`config.mk`:
```
export PLATFORM = asap7
export DESIGN_NAME = instruction_mem_loader
export DESIGN_NICKNAME = d
export VERILOG_FILES = /design/src/rtl/instruction_mem_loader.sv
export SDC_FILE = /design/constraint.sdc
export NUM_CORES = 1
export LEC_CHECK = 0
export BUFFER_PORTS_ARGS = -buffer_cell BUFx2_ASAP7_75t_R
export CORE_UTILIZATION = 45
export CORNER = BC
export CTS_CLUSTER_DIAMETER = 50
export DETAILED_ROUTE_END_ITERATION = 7
export RECOVER_POWER = 25
export SLEW_MARGIN = 25
export SYNTH_ARGS = -nofsm -noshare
export SYNTH_HDL_FRONTEND = slang
export SYNTH_SLANG_ARGS = --single-unit
export TNS_END_PERCENT = 30
```
`constraint.sdc`:
```
# times in ps, capacitances in fF
create_clock -name clk -period 1226 [get_ports clk]
set_input_delay 61.3 -clock clk [delete_from_list [all_inputs] [get_ports clk]]
set_output_delay 61.3 -clock clk [all_outputs]
set_load 2 [all_outputs]
```
`src/rtl/instruction_mem_loader.sv`:
```
// Run-time loader for the instruction memory: assembles little-endian words from a byte
// stream, writes them sequentially and exposes the fetch-stage combinational read port.
module instruction_mem_loader #(
    parameter int unsigned numInstructions = 13
) (
    input  logic        clk,
    input  logic        reset,
    input  logic        load_start,
    input  logic        load_end,
    input  logic [7:0]  byte_in,
    input  logic        byte_valid,
    output logic        byte_ready,
    output logic        load_done,
    output logic        overflow,
    output logic [7:0]  word_count,
    input  logic [31:0] memAddress,
    output logic [31:0] instruction
);

    localparam int unsigned addrWidth = (numInstructions > 1) ? $clog2(numInstructions) : 1;
    localparam logic [7:0] fullCount = 8'(numInstructions);

    typedef enum logic [1:0] {StIdle, StLoad, StDone} stateT;

    stateT       stateQ, stateD;
    logic [7:0]  wordCountQ, wordCountD;
    logic [1:0]  byteIdxQ, byteIdxD;
    logic [31:0] asmQ, asmD;
    logic        overflowQ, overflowD;

    logic [31:0] mem [numInstructions];

    logic                 memWe;
    logic [addrWidth-1:0] memWaddr;
    logic [31:0]          memWdata;
    logic                 accept;
    logic [31:0]          asmNext;
    logic [7:0]           wordCountInc;
    logic [29:0]          readIdx;

    assign byte_ready   = (stateQ == StLoad);
    assign load_done    = (stateQ == StDone);
    assign overflow     = overflowQ;
    assign word_count   = wordCountQ;
    assign accept       = byte_valid && (stateQ == StLoad);
    assign wordCountInc = wordCountQ + 8'd1;

    always_comb begin
        stateD     = stateQ;
        wordCountD = wordCountQ;
        byteIdxD   = byteIdxQ;
        asmD       = asmQ;
        overflowD  = overflowQ;
        memWe      = 1'b0;
        memWaddr   = wordCountQ[addrWidth-1:0];
        memWdata   = asmQ;
        asmNext    = asmQ;
        if (accept) begin
            asmNext[{byteIdxQ, 3'b000} +: 8] = byte_in;
        end

        unique case (stateQ)
            StIdle: begin
                if (load_start) begin
                    stateD     = StLoad;
                    wordCountD = '0;
                    byteIdxD   = '0;
                    asmD       = '0;
                    overflowD  = 1'b0;
                end
            end
            StLoad: begin
                if (load_start) begin
                    // Restart at word 0; previously written words stay in the array.
                    wordCountD = '0;
                    byteIdxD   = '0;
                    asmD       = '0;
                    overflowD  = 1'b0;
                end else if (accept && (byteIdxQ == 2'd3)) begin
                    memWe      = 1'b1;
                    memWdata   = asmNext;
                    wordCountD = wordCountInc;
                    byteIdxD   = '0;
                    asmD       = '0;
                    if ((wordCountInc == fullCount) || load_end) begin
                        stateD = StDone;
                    end
                end else if (load_end) begin
                    // Flush a partial word; asmQ high bytes are still zero.
                    if (accept || (byteIdxQ != 2'd0)) begin
                        memWe      = 1'b1;
                        memWdata   = asmNext;
                        wordCountD = wordCountInc;
                    end
                    byteIdxD = '0;
                    asmD     = '0;
                    stateD   = StDone;
                end else if (accept) begin
                    asmD     = asmNext;
                    byteIdxD = byteIdxQ + 2'd1;
                end
            end
            StDone: begin
                if (load_start) begin
                    stateD     = StLoad;
                    wordCountD = '0;
                    byteIdxD   = '0;
                    asmD       = '0;
                    overflowD  = 1'b0;
                end else if (byte_valid && (wordCountQ == fullCount)) begin
                    overflowD = 1'b1;
                end
            end
            default: stateD = StIdle;
        endcase
    end

    always_ff @(posedge clk or posedge reset) begin
        if (reset) begin
            stateQ     <= StIdle;
            wordCountQ <= '0;
            byteIdxQ   <= '0;
            asmQ       <= '0;
            overflowQ  <= 1'b0;
        end else begin
            stateQ     <= stateD;
            wordCountQ <= wordCountD;
            byteIdxQ   <= byteIdxD;
            asmQ       <= asmD;
            overflowQ  <= overflowD;
        end
    end

    always_ff @(posedge clk or posedge reset) begin
        if (reset) begin
            for (int i = 0; i < int'(numInstructions); i++) begin
                mem[i] <= '0;
            end
        end else if (memWe) begin
            mem[memWaddr] <= memWdata;
        end
    end

    assign readIdx = memAddress[31:2];

    always_comb begin
        instruction = '0;
        if ({2'b00, readIdx} < numInstructions) begin
            instruction = mem[readIdx[addrWidth-1:0]];
        end
    end

endmodule

```
==> results of run 1 <==
-- worst max-delay path, delay by kind of cell (launching register included) --
kind | cells | cell delay, ps
flip-flops | 1 | 67
buffers and inverters | 2 | 123
AND/OR/NAND/NOR | 2 | 174
AO/OA/AOI/OAI | 2 | 125
-- worst paths after layout --
path,start,endpoint,slack [ps],depth (start not counted)
setup / recovery,stateQ[0]$_DFFE_PP0P_,mem[319]$_DFFE_PP0P_,677,6
hold / removal,load_end,stateQ[0]$_DFFE_PP0P_,10,3
min in group asynchronous,reset,mem[388]$_DFFE_PP0P_,85,2
setup reg to reg,stateQ[0]$_DFFE_PP0P_,mem[319]$_DFFE_PP0P_,677,6
max in group asynchronous,reset,mem[13]$_DFFE_PP0P_,765,4
hold reg to reg,mem[363]$_DFFE_PP0P_,mem[363]$_DFFE_PP0P_,38,1
-- routing by layer --
layer / global-route usage / wire length (um) / vias up
M7: 0 / 0 / -
M6: 0.0000616 / 6 / 0
M5: 0.0151 / 188 / 12
M4: 0.0357 / 1650 / 152
M3: 0.273 / 5660 / 2667
M2: 0.332 / 4110 / 17500
M1: - / - / 10000
-- Yosys cell counts, types with 10 or more instances --
master       count
AND2x2          63
AND3x1          31
AND4x1          35
AND5x1          69
AO21x1         157
AO32x1          26
AOI211x1        58
AOI21x1        180
AOI22x1         46
BUFx2          253
BUFx3           32
BUFx4f          13
BUFx6f          10
DFFASRHQNx1    461
INVx1          247
NAND2x1        127
NOR2x1          54
OA211x2        165
OA21x2         293
OA31x2          41
OAI21x1         89
OR2x2           62
OR3x1           69
OR4x1          126
-- area by class of cell --
type | count | area, um^2
clock inverters | 9 | 1.08
fillers | 4422 | 459
well taps | 276 | 8.05
clock buffers | 39 | 10.1
inverters | 250 | 11.0
flip-flops and latches | 461 | 175
tie cells | 461 | 20.2
multi-input cells | 1732 | 191
repair buffers | 131 | 11.6
-- sequential cells by signal, summed over array words and instances (netlist names) --
signal / cells
stateQ: 2
word_count: 8
asmQ: 32
overflow: 1
byteIdxQ: 2
mem: 416
-- cells by family after synthesis --
logic type,Yosys count
other,1
buffers and inverters,564
and+or+nand+nor,654
DFF,461
AOI/OAI and AO/OA,1078
-- stage by stage --
stage                     worst slack [ps]  hold slack (ps)  cell area, um^2
final                                  677             10.1              428
after global routing                   674             6.76              428
after CTS                              689             3.10              426
after detailed placement               658             37.9              415
after global placement                 664             37.5              414
after floorplan                        278             36.5              423
-- report_power, final --
part	switching (mW)	internal [mW]
sequential	0.0288	0.520
combinational	0.130	0.101
clock	0.215	0.238
total	0.374	0.858
-- cells in the final DEF (no fill, tap or decap), types with 26 or more instances in the layout --
master and instances:
AND2x2 63, AND3x1 31, AND4x1 35, AND5x1 69
AO21x1 157, AO32x1 26, AOI211x1 58, AOI21x1 180
AOI22x1 46, BUFx2 91, DFFASRHQNx1 461, INVx1 244
NAND2x1 127, NOR2x1 54, OA211x2 165, OA21x2 293
OA31x2 41, OAI21x1 89, OR2x2 62, OR3x1 69
OR4x1 126, TIEHIx1 461
==> impl_metrics.toml, run 1 <==
[status]
status = "finished with violations"
violations = "capacitance limit, slew limit"

[timing]
finalSetupTns_ps = 0
layout_min_cycle_time_ps = 549
slew_viol_final = 178
finClkSkew_ps = 9.73
rsz0062_at_grt = "false"
max_freq_mhz = 1820
period_share = 0.448
slew_headroom = -0.401
finalSetupViolations = 0
worst_pin_slew_ps = 448
hold_violations = 0

[worst_hold_path]
hold_path.class = "in2reg"

[placed_design]
dpl.hpwl_mm = 6.61
io_buffer_count = 85
routabilityCongestion = 0.569
dp.cells = 3302

[layout]
n_antenna_cell = 0
utilization = 0.482
layout-drive-gt1-share = 0.273
nNetsFinal = 3108
fin_cells = 3359
area_delta_synth_final_pct = 6.29

[floorplanning]
core-area_um2 = 887
die_x_um = 31.9
die_area_um2 = 1020
die_h_um = 31.9
ios = 88
initial_core_util = 0.454
placementRows = 110

[route]
drt_iter0_drc = 796
drt-pass1-iter-count = 5
drc = 0
wl_mm = 11.6
vias_per_cell = 9.04
wl_per_cell_um = 3.46
ant_nets = 0
vias = 30400

[synthesis]
yosysSeqAreaShare = 0.434
ys.flop_type = "DFFASRHQNx1"
synth_cell_type_count = 38
synth_top_area_frac = 0.434
synth_seq_cells = 461
synth_cells = 2758
yosys_warnings = 1
synth-adder-area-share = 0
yosys.area_share.simple = 0.158
synth_area_um2 = 402
synth_compound_area_frac = 0.316
synthTopCellsByArea = "DFFASRHQNx1 43%, OA21x2 7.4%, AOI21x1 5.2%, OA211x2 4.8%, BUFx2 4.6%"
synth_comb_area_leader = "compound AO/OA/AOI/OAI gates"
yosysTopAreaCell = "DFFASRHQNx1"
synthXorXnorAreaFrac = 0
async_flop_share = 1.00
syn-mean-instance-area_um2 = 0.146

[pwr]
pwr_density_cell_nw_per_um2 = 2880
ir_drop_mv = 2.29
finalPower_mw = 1.23
leakage_nw = 221

[global_route]
grt_pass1_vias = 26000
grt_overflow_total = 0
grt_max_degree = 115
grt_usage = 0.134
grt_pass1_wl_mm = 16.6

[cts]
root_buffer = "BUFx8"
clk_pin_slew_worst_paths_ps = 13
cts-resized-gates = 0
cts_hold_buf = 0
htree_num_levels = 1
cts_setup_buffers = 0
clockBufferDepth = 3
numCtsBuffers = 26
cts_tree = "done"
clock_latency_ps = 79
cts_sinks = 461

[worst_setup_path]
path_class = "reg2reg"
crit_chain = "INVx1 -> AND5x2 -> OA211x2 -> BUFx3 -> AND3x1 -> AOI21x1"
end_kind = "flip-flop"
worstPathRequired_ps = 1292
crit_arrival_ps = 615
cp_max_fo = 73
cp-start-kind = "flip-flop"
critPathMaxStageDelay_ps = 110
slowest_stage = "OA211x2"

[run]
max_cap_viol_count = 2
Note: power is estimated with default switching activity, not from simulation.
==> inputs of run 2 (changes only) <==
--- a/config.mk
+++ b/config.mk
@@ -5,6 +5,7 @@
 export SDC_FILE = /design/constraint.sdc
 export NUM_CORES = 1
 export LEC_CHECK = 0
+export ABC_AREA = 1
 export BUFFER_PORTS_ARGS = -buffer_cell BUFx2_ASAP7_75t_R
 export CORE_UTILIZATION = 45
 export CORNER = BC
==> constraint.sdc (replaced) <==
# times in ps, capacitances in fF
create_clock -name clk -period 580 [get_ports clk]
set_input_delay 29 -clock clk [delete_from_list [all_inputs] [get_ports clk]]
set_output_delay 29 -clock clk [all_outputs]
set_load 2 [all_outputs]
==> impl_metrics.toml, run 2 <==
[status]
status = "finished with violations"
violations = "capacitance limit, slew limit"

[route]
wl_per_cell_um = 2.87
wl_mm = 10.4
vias = 29000
ant_nets = 0
wl_m2_mm = 3.96
drt_iter0_drc = 541
drc = 0
wl_m3_mm = 5.23
route.m4.wl_mm = 1.13
vias_per_cell = 7.99
drt-pass1-iter-count = 4

[worst_setup_path]
cp_max_fo = 34
r2r_cells = 10
cp-start-kind = "primary input"
crit_arrival_ps = 382
regToRegStartpoint = "stateQ[1]$_DFFE_PP0P_"
regToRegSetupSlack_ps = 169
end_kind = "output pin"
r2r-end = "mem[190]$_DFFE_PP0P_"
path_class = "in2out"
crit_path_end = "instruction[0]"
worstPathRequired_ps = 551
critPathLaunch = "memAddress[3]"

[layout]
n_fill_cell = 4560
largest_reg_flops = 416
layout_common_cells = "853 x OAI21x1, 461 x DFFASRHQNx1, 461 x TIEHIx1"
mostFrequentLayoutCell = "OAI21x1"
n_antenna_cell = 0
largest-register = "mem"
postLayoutCellArea_um2 = 440
area_delta_synth_final_pct = 8.83
layout-drive-gt1-share = 0.141
nNetsFinal = 3381

[placed_design]
routabilityCongestion = 0.559
io_buffer_count = 85
dpl-instance-area_um2 = 425
dpl.hpwl_mm = 5.99

[synthesis]
synth_seq_cells = 461
synth_area_um2 = 404
yosysSeqAreaShare = 0.432
synth_top_area_frac = 0.432
synth_cell_type_count = 29
yosys_warnings = 1
ys.flop_type = "DFFASRHQNx1"
synth_cells = 2930
async_flop_share = 1.00
syn-mean-instance-area_um2 = 0.138
yosysTopAreaCell = "DFFASRHQNx1"
ys_top_cells_by_count = "853 x OAI21x1, 461 x DFFASRHQNx1, 442 x INVx1"
synthTopCellsByArea = "DFFASRHQNx1 43%, OAI21x1 25%, AO21x1 4.9%, OA21x2 4.8%, INVx1 4.8%"
synth.most_common_cell = "OAI21x1"

[worst_hold_path]
hold_path.class = "in2reg"

[floorplanning]
die_h_um = 32.0
ios = 88
die_area_um2 = 1020
die_x_um = 32.0
placementRows = 110
core-area_um2 = 889
initial_core_util = 0.455

[pwr]
leakage_nw = 208
ir_drop_mv = 2.94
pwr_density_cell_nw_per_um2 = 6160

[timing]
max_freq_mhz = 2430
finalSetupTns_ps = 0
rsz0062_at_grt = "false"
hold_violations = 0
finalSetupViolations = 0
period_share = 0.709
slew_viol_final = 47
finClkSkew_ps = 10.3
layout_min_cycle_time_ps = 411
slew_headroom = -0.0725
worst_pin_slew_ps = 343

[cts]
clock_latency_ps = 78
cts_sinks = 461
root_buffer = "BUFx8"
numCtsBuffers = 27
cts_tree = "done"
clk_pin_slew_worst_paths_ps = 13
clockBufferDepth = 3
htree_num_levels = 1
cts-resized-gates = 0
cts_setup_buffers = 0

[run]
max_cap_viol_count = 1

[global_route]
grt_pass1_vias = 25400
grt_max_degree = 112
grt_pass1_wl_mm = 15.5
grt_overflow_total = 0
grt_usage = 0.121
[run 2: cell types whose count changed in the layout (fill, tap and decap cells not counted), moves of 55 or more]
cell and change:
INVx1 +191, NOR2x1 +55, OR3x1 -68, AO21x1 +68
NAND2x1 +67, AOI21x1 -122, OR4x1 -120, OAI21x1 +764
OA21x2 -101, AND5x1 -69, OA211x2 -165, OR2x2 -60
[run 2: how the worst min path moves through the flow]
stage / startpoint / to / slack (ps) / depth (start not counted)
after global placement: overflow$_DFFE_PP0P_ / overflow$_DFFE_PP0P_ / 40 / 1
final: byte_in[5] / asmQ[13]$_DFFE_PP0P_ / 8 / 5
after global routing: byte_in[5] / asmQ[13]$_DFFE_PP0P_ / 3 / 5
after CTS: load_start / asmQ[21]$_DFFE_PP0P_ / 0.4 / 5
after detailed placement: overflow$_DFFE_PP0P_ / overflow$_DFFE_PP0P_ / 40 / 1
after floorplan: byte_in[0] / asmQ[0]$_DFFE_PP0P_ / 33 / 2
[run 2: area by class of cell]
cell class                      instances  area (um^2)  share of cell area
Sequential cell                       461          175               0.397
Clock inverter                         11        0.919             0.00209
Clock buffer                           38         10.3              0.0234
Tie cell                              461         20.2              0.0458
Tap cell                              276         8.05              0.0183
Timing Repair Buffer                  182         16.2              0.0367
Multi-Input combinational cell       1756          190               0.432
Inverter                              447         19.8              0.0450
[run 2: critical path: stages]
cell and delay (ps):
BUFx2 47, INVx2 18, NAND2x1 29, NOR2x1 48, INVx1 103, NOR2x1 24
OAI21x1 20, AOI21x1 12, BUFx2 21
[run 2: cells by family (layout without fill, tap and decap cells)]
logic type | after synthesis | count (layout) | synth area share
DFF | 461 | 461 | 0.432
AOI/OAI and AO/OA | 1387 | 1387 | 0.384
and+or+nand+nor | 367 | 367 | 0.0836
xor gates and xnor gates | 2 | 2 | 0.000793
buffers and inverters | 712 | 678 | 0.0992
other | 1 | 461 | 0.000108
[run 2: per-layer routing]
metal | vias up | share of wire | GRT usage
M7 | - | 0 | 0
M6 | 0 | 0 | 0
M5 | 0 | 0.010 | 0.00969
M4 | 123 | 0.11 | 0.0220
M3 | 1873 | 0.50 | 0.255
M2 | 17100 | 0.38 | 0.302
M1 | 9944 | - | -
[run 2: repair_timing]
item,CTS,global route
endpoints found under the hold margin,107,22
hold buffers,44,2
setup endpoints to repair,0,0
[run 2: through the flow]
step | worst slack, ps | std cells | total power [mW] | hold WS, ps | util
floorplan | 110 | 3390 | 1.62 | 32.7 | -
global placement | 173 | 3532 | 1.72 | 40.3 | 0.478
detailed placement | 171 | 3532 | 1.73 | 40.0 | 0.478
CTS | 161 | 3625 | 2.70 | 0.386 | 0.494
global route | 151 | 3632 | 2.79 | 3.14 | 0.495
finish | 169 | 3632 | 2.71 | 8.10 | 0.495
[run 2: report_power, final]
group          internal (mW)  switching (mW)  total [mW]
Sequential             0.781          0.0380       0.819
Combinational          0.222           0.703       0.925
Clock                  0.512           0.453       0.965
==> inputs of run 3 (changes only) <==
--- a/config.mk
+++ b/config.mk
@@ -11,6 +11,7 @@
 export CORNER = BC
 export CTS_CLUSTER_DIAMETER = 50
 export DETAILED_ROUTE_END_ITERATION = 7
+export PLACE_DENSITY = 0.65
 export RECOVER_POWER = 25
 export SLEW_MARGIN = 25
 export SYNTH_ARGS = -nofsm -noshare
==> constraint.sdc (replaced) <==
# times in ps, capacitances in fF
create_clock -name clk -period 350 [get_ports clk]
set_input_delay 17.5 -clock clk [delete_from_list [all_inputs] [get_ports clk]]
set_output_delay 17.5 -clock clk [all_outputs]
set_load 2 [all_outputs]
==> impl_metrics.toml, run 3 (synthesis gave the netlist of run 2 again) <==
[placed_design]
dp.cells = 3580
io_buffer_count = 85
routabilityCongestion = 0.557
dpl.hpwl_mm = 6.10

[global_route]
grt_usage = 0.119
grt_pass1_vias = 26400
grt_pass1_wl_mm = 15.4
grt_overflow_total = 0
grt_max_degree = 111

[worst_hold_path]
hold_path.class = "in2async"

[cts]
root_buffer = "BUFx8"
cts_sinks = 461
clock_latency_ps = 78
htree_num_levels = 1
clk_pin_slew_worst_paths_ps = 16
cts_setup_buffers = 0
clockBufferDepth = 3
cts_tree = "done"
cts_hold_buf = 66
cts-resized-gates = 0
numCtsBuffers = 26

[layout]
layout-drive-gt1-share = 0.157
n_antenna_cell = 0
largest-register = "mem"
utilization = 0.502
fin_cells = 3694
mostFrequentLayoutCell = "OAI21x1"
nNetsFinal = 3443
layout_common_cells = "853 x OAI21x1, 461 x DFFASRHQNx1, 461 x TIEHIx1"
largest_reg_flops = 416
area_delta_synth_final_pct = 10.4

[timing]
layout_min_cycle_time_ps = 524
worst_pin_slew_ps = 669
rsz0062_at_grt = "false"
slew_viol_final = 186
finalSetupViolations = 97
hold_violations = 0
slew_headroom = -1.09
timing.hold.ws_ps = 7.05
final.setup.worst_slack_ps = -174
period_share = 1.50
max_freq_mhz = 1910
finClkSkew_ps = 10.0

[worst_setup_path]
cp-start-kind = "flip-flop"
slowest_stage = "BUFx3"
crit_chain = "INVx2 -> NOR2x2 -> NAND3x1 -> AOI21x1 -> NAND3x2 -> BUFx24 -> BUFx3 -> OAI21x1 -> OAI21x1"
crit_path_frequent_cell = "OAI21x1"
path_class = "reg2reg"
crit_arrival_ps = 590
crit_buf_inv = 3
end_kind = "flip-flop"
cp_max_fo = 110
crit_family = "buffers and inverters"
worstPathRequired_ps = 416
regToRegSetupSlack_ps = -174
critPathMaxStageDelay_ps = 92

[pwr]
leakage_nw = 215
pwr_density_cell_nw_per_um2 = 10100
finalPower_mw = 4.52
ir_drop_mv = 6.13

[floorplanning]
core-area_um2 = 889
placementRows = 110
ios = 88
die_area_um2 = 1020
die_x_um = 32.0
initial_core_util = 0.455
die_h_um = 32.0

[route]
vias_per_cell = 7.86
ant_nets = 0
vias = 29000
drc = 0
wl_mm = 10.2
wl_per_cell_um = 2.76
drt_iter0_drc = 575
drt-pass1-iter-count = 4

[status]
violations = "capacitance limit, slew limit, setup timing"
status = "finished with violations"

[run]
max_cap_viol_count = 1
-- run 3: metrics by stage --
stage,setup TNS [ps],cell area [um^2],worst slack [ps]
2_1_floorplan,0,424,42.3
3_3_place_gp,0,429,51.2
3_5_place_dp,0,430,49.1
4_1_cts,0,447,38.7
5_1_grt,0,446,19.1
6_report,-8575,446,-174
-- run 3: area by class of cell --
class                           instances  area (um^2)
Timing Repair Buffer                  245         21.8
Multi-Input combinational cell       1756          190
Fill cell                            4473          442
Clock buffer                           38         10.4
Inverter                              447         19.9
Clock inverter                         10         1.30
Tie cell                              461         20.2
Sequential cell                       461          175
Tap cell                              276         8.05
-- run 3: layer usage --
layer / vias to the layer above / wire (um) / GRT usage / part of all wire
M3: 2066 / 5230 / 0.257 / 0.51
M4: 132 / 1220 / 0.0200 / 0.12
M1: 10100 / - / - / -
M6: 0 / 0 / 0 / 0
M5: 0 / 143 / 0.0116 / 0.014
M7: - / 0 / 0 / 0
M2: 16800 / 3590 / 0.288 / 0.35
-- run 3: final timing paths --
| path | start | end | cells after the start |
|---|---|---|---|
| min in group clk | byte_in[2] | asmQ[18]$_DFFE_PP0P_ | 6 |
| hold / removal | reset | mem[328]$_DFFE_PP0P_ | 7 |
| setup / recovery | stateQ[1]$_DFFE_PP0P_ | mem[152]$_DFFE_PP0P_ | 9 |
| hold reg to reg | asmQ[27]$_DFFE_PP0P_ | asmQ[27]$_DFFE_PP0P_ | 1 |
| max in group asynchronous | reset | mem[413]$_DFFE_PP0P_ | 10 |
| setup reg to reg | stateQ[1]$_DFFE_PP0P_ | mem[152]$_DFFE_PP0P_ | 9 |
-- run 3: power by group --
| group | internal, mW | switching (mW) |
|---|---|---|
| clock | 0.857 | 0.747 |
| sequential | 1.29 | 0.0635 |
| combinational | 0.396 | 1.16 |
| total | 2.55 | 1.98 |
-- run 3: tightest hold or removal path, cell delays in order --
cell,delay (ps)
BUFx2,10
BUFx2,12
BUFx2,12
BUFx2,12
BUFx2,18
INVx11,5
BUFx2,20
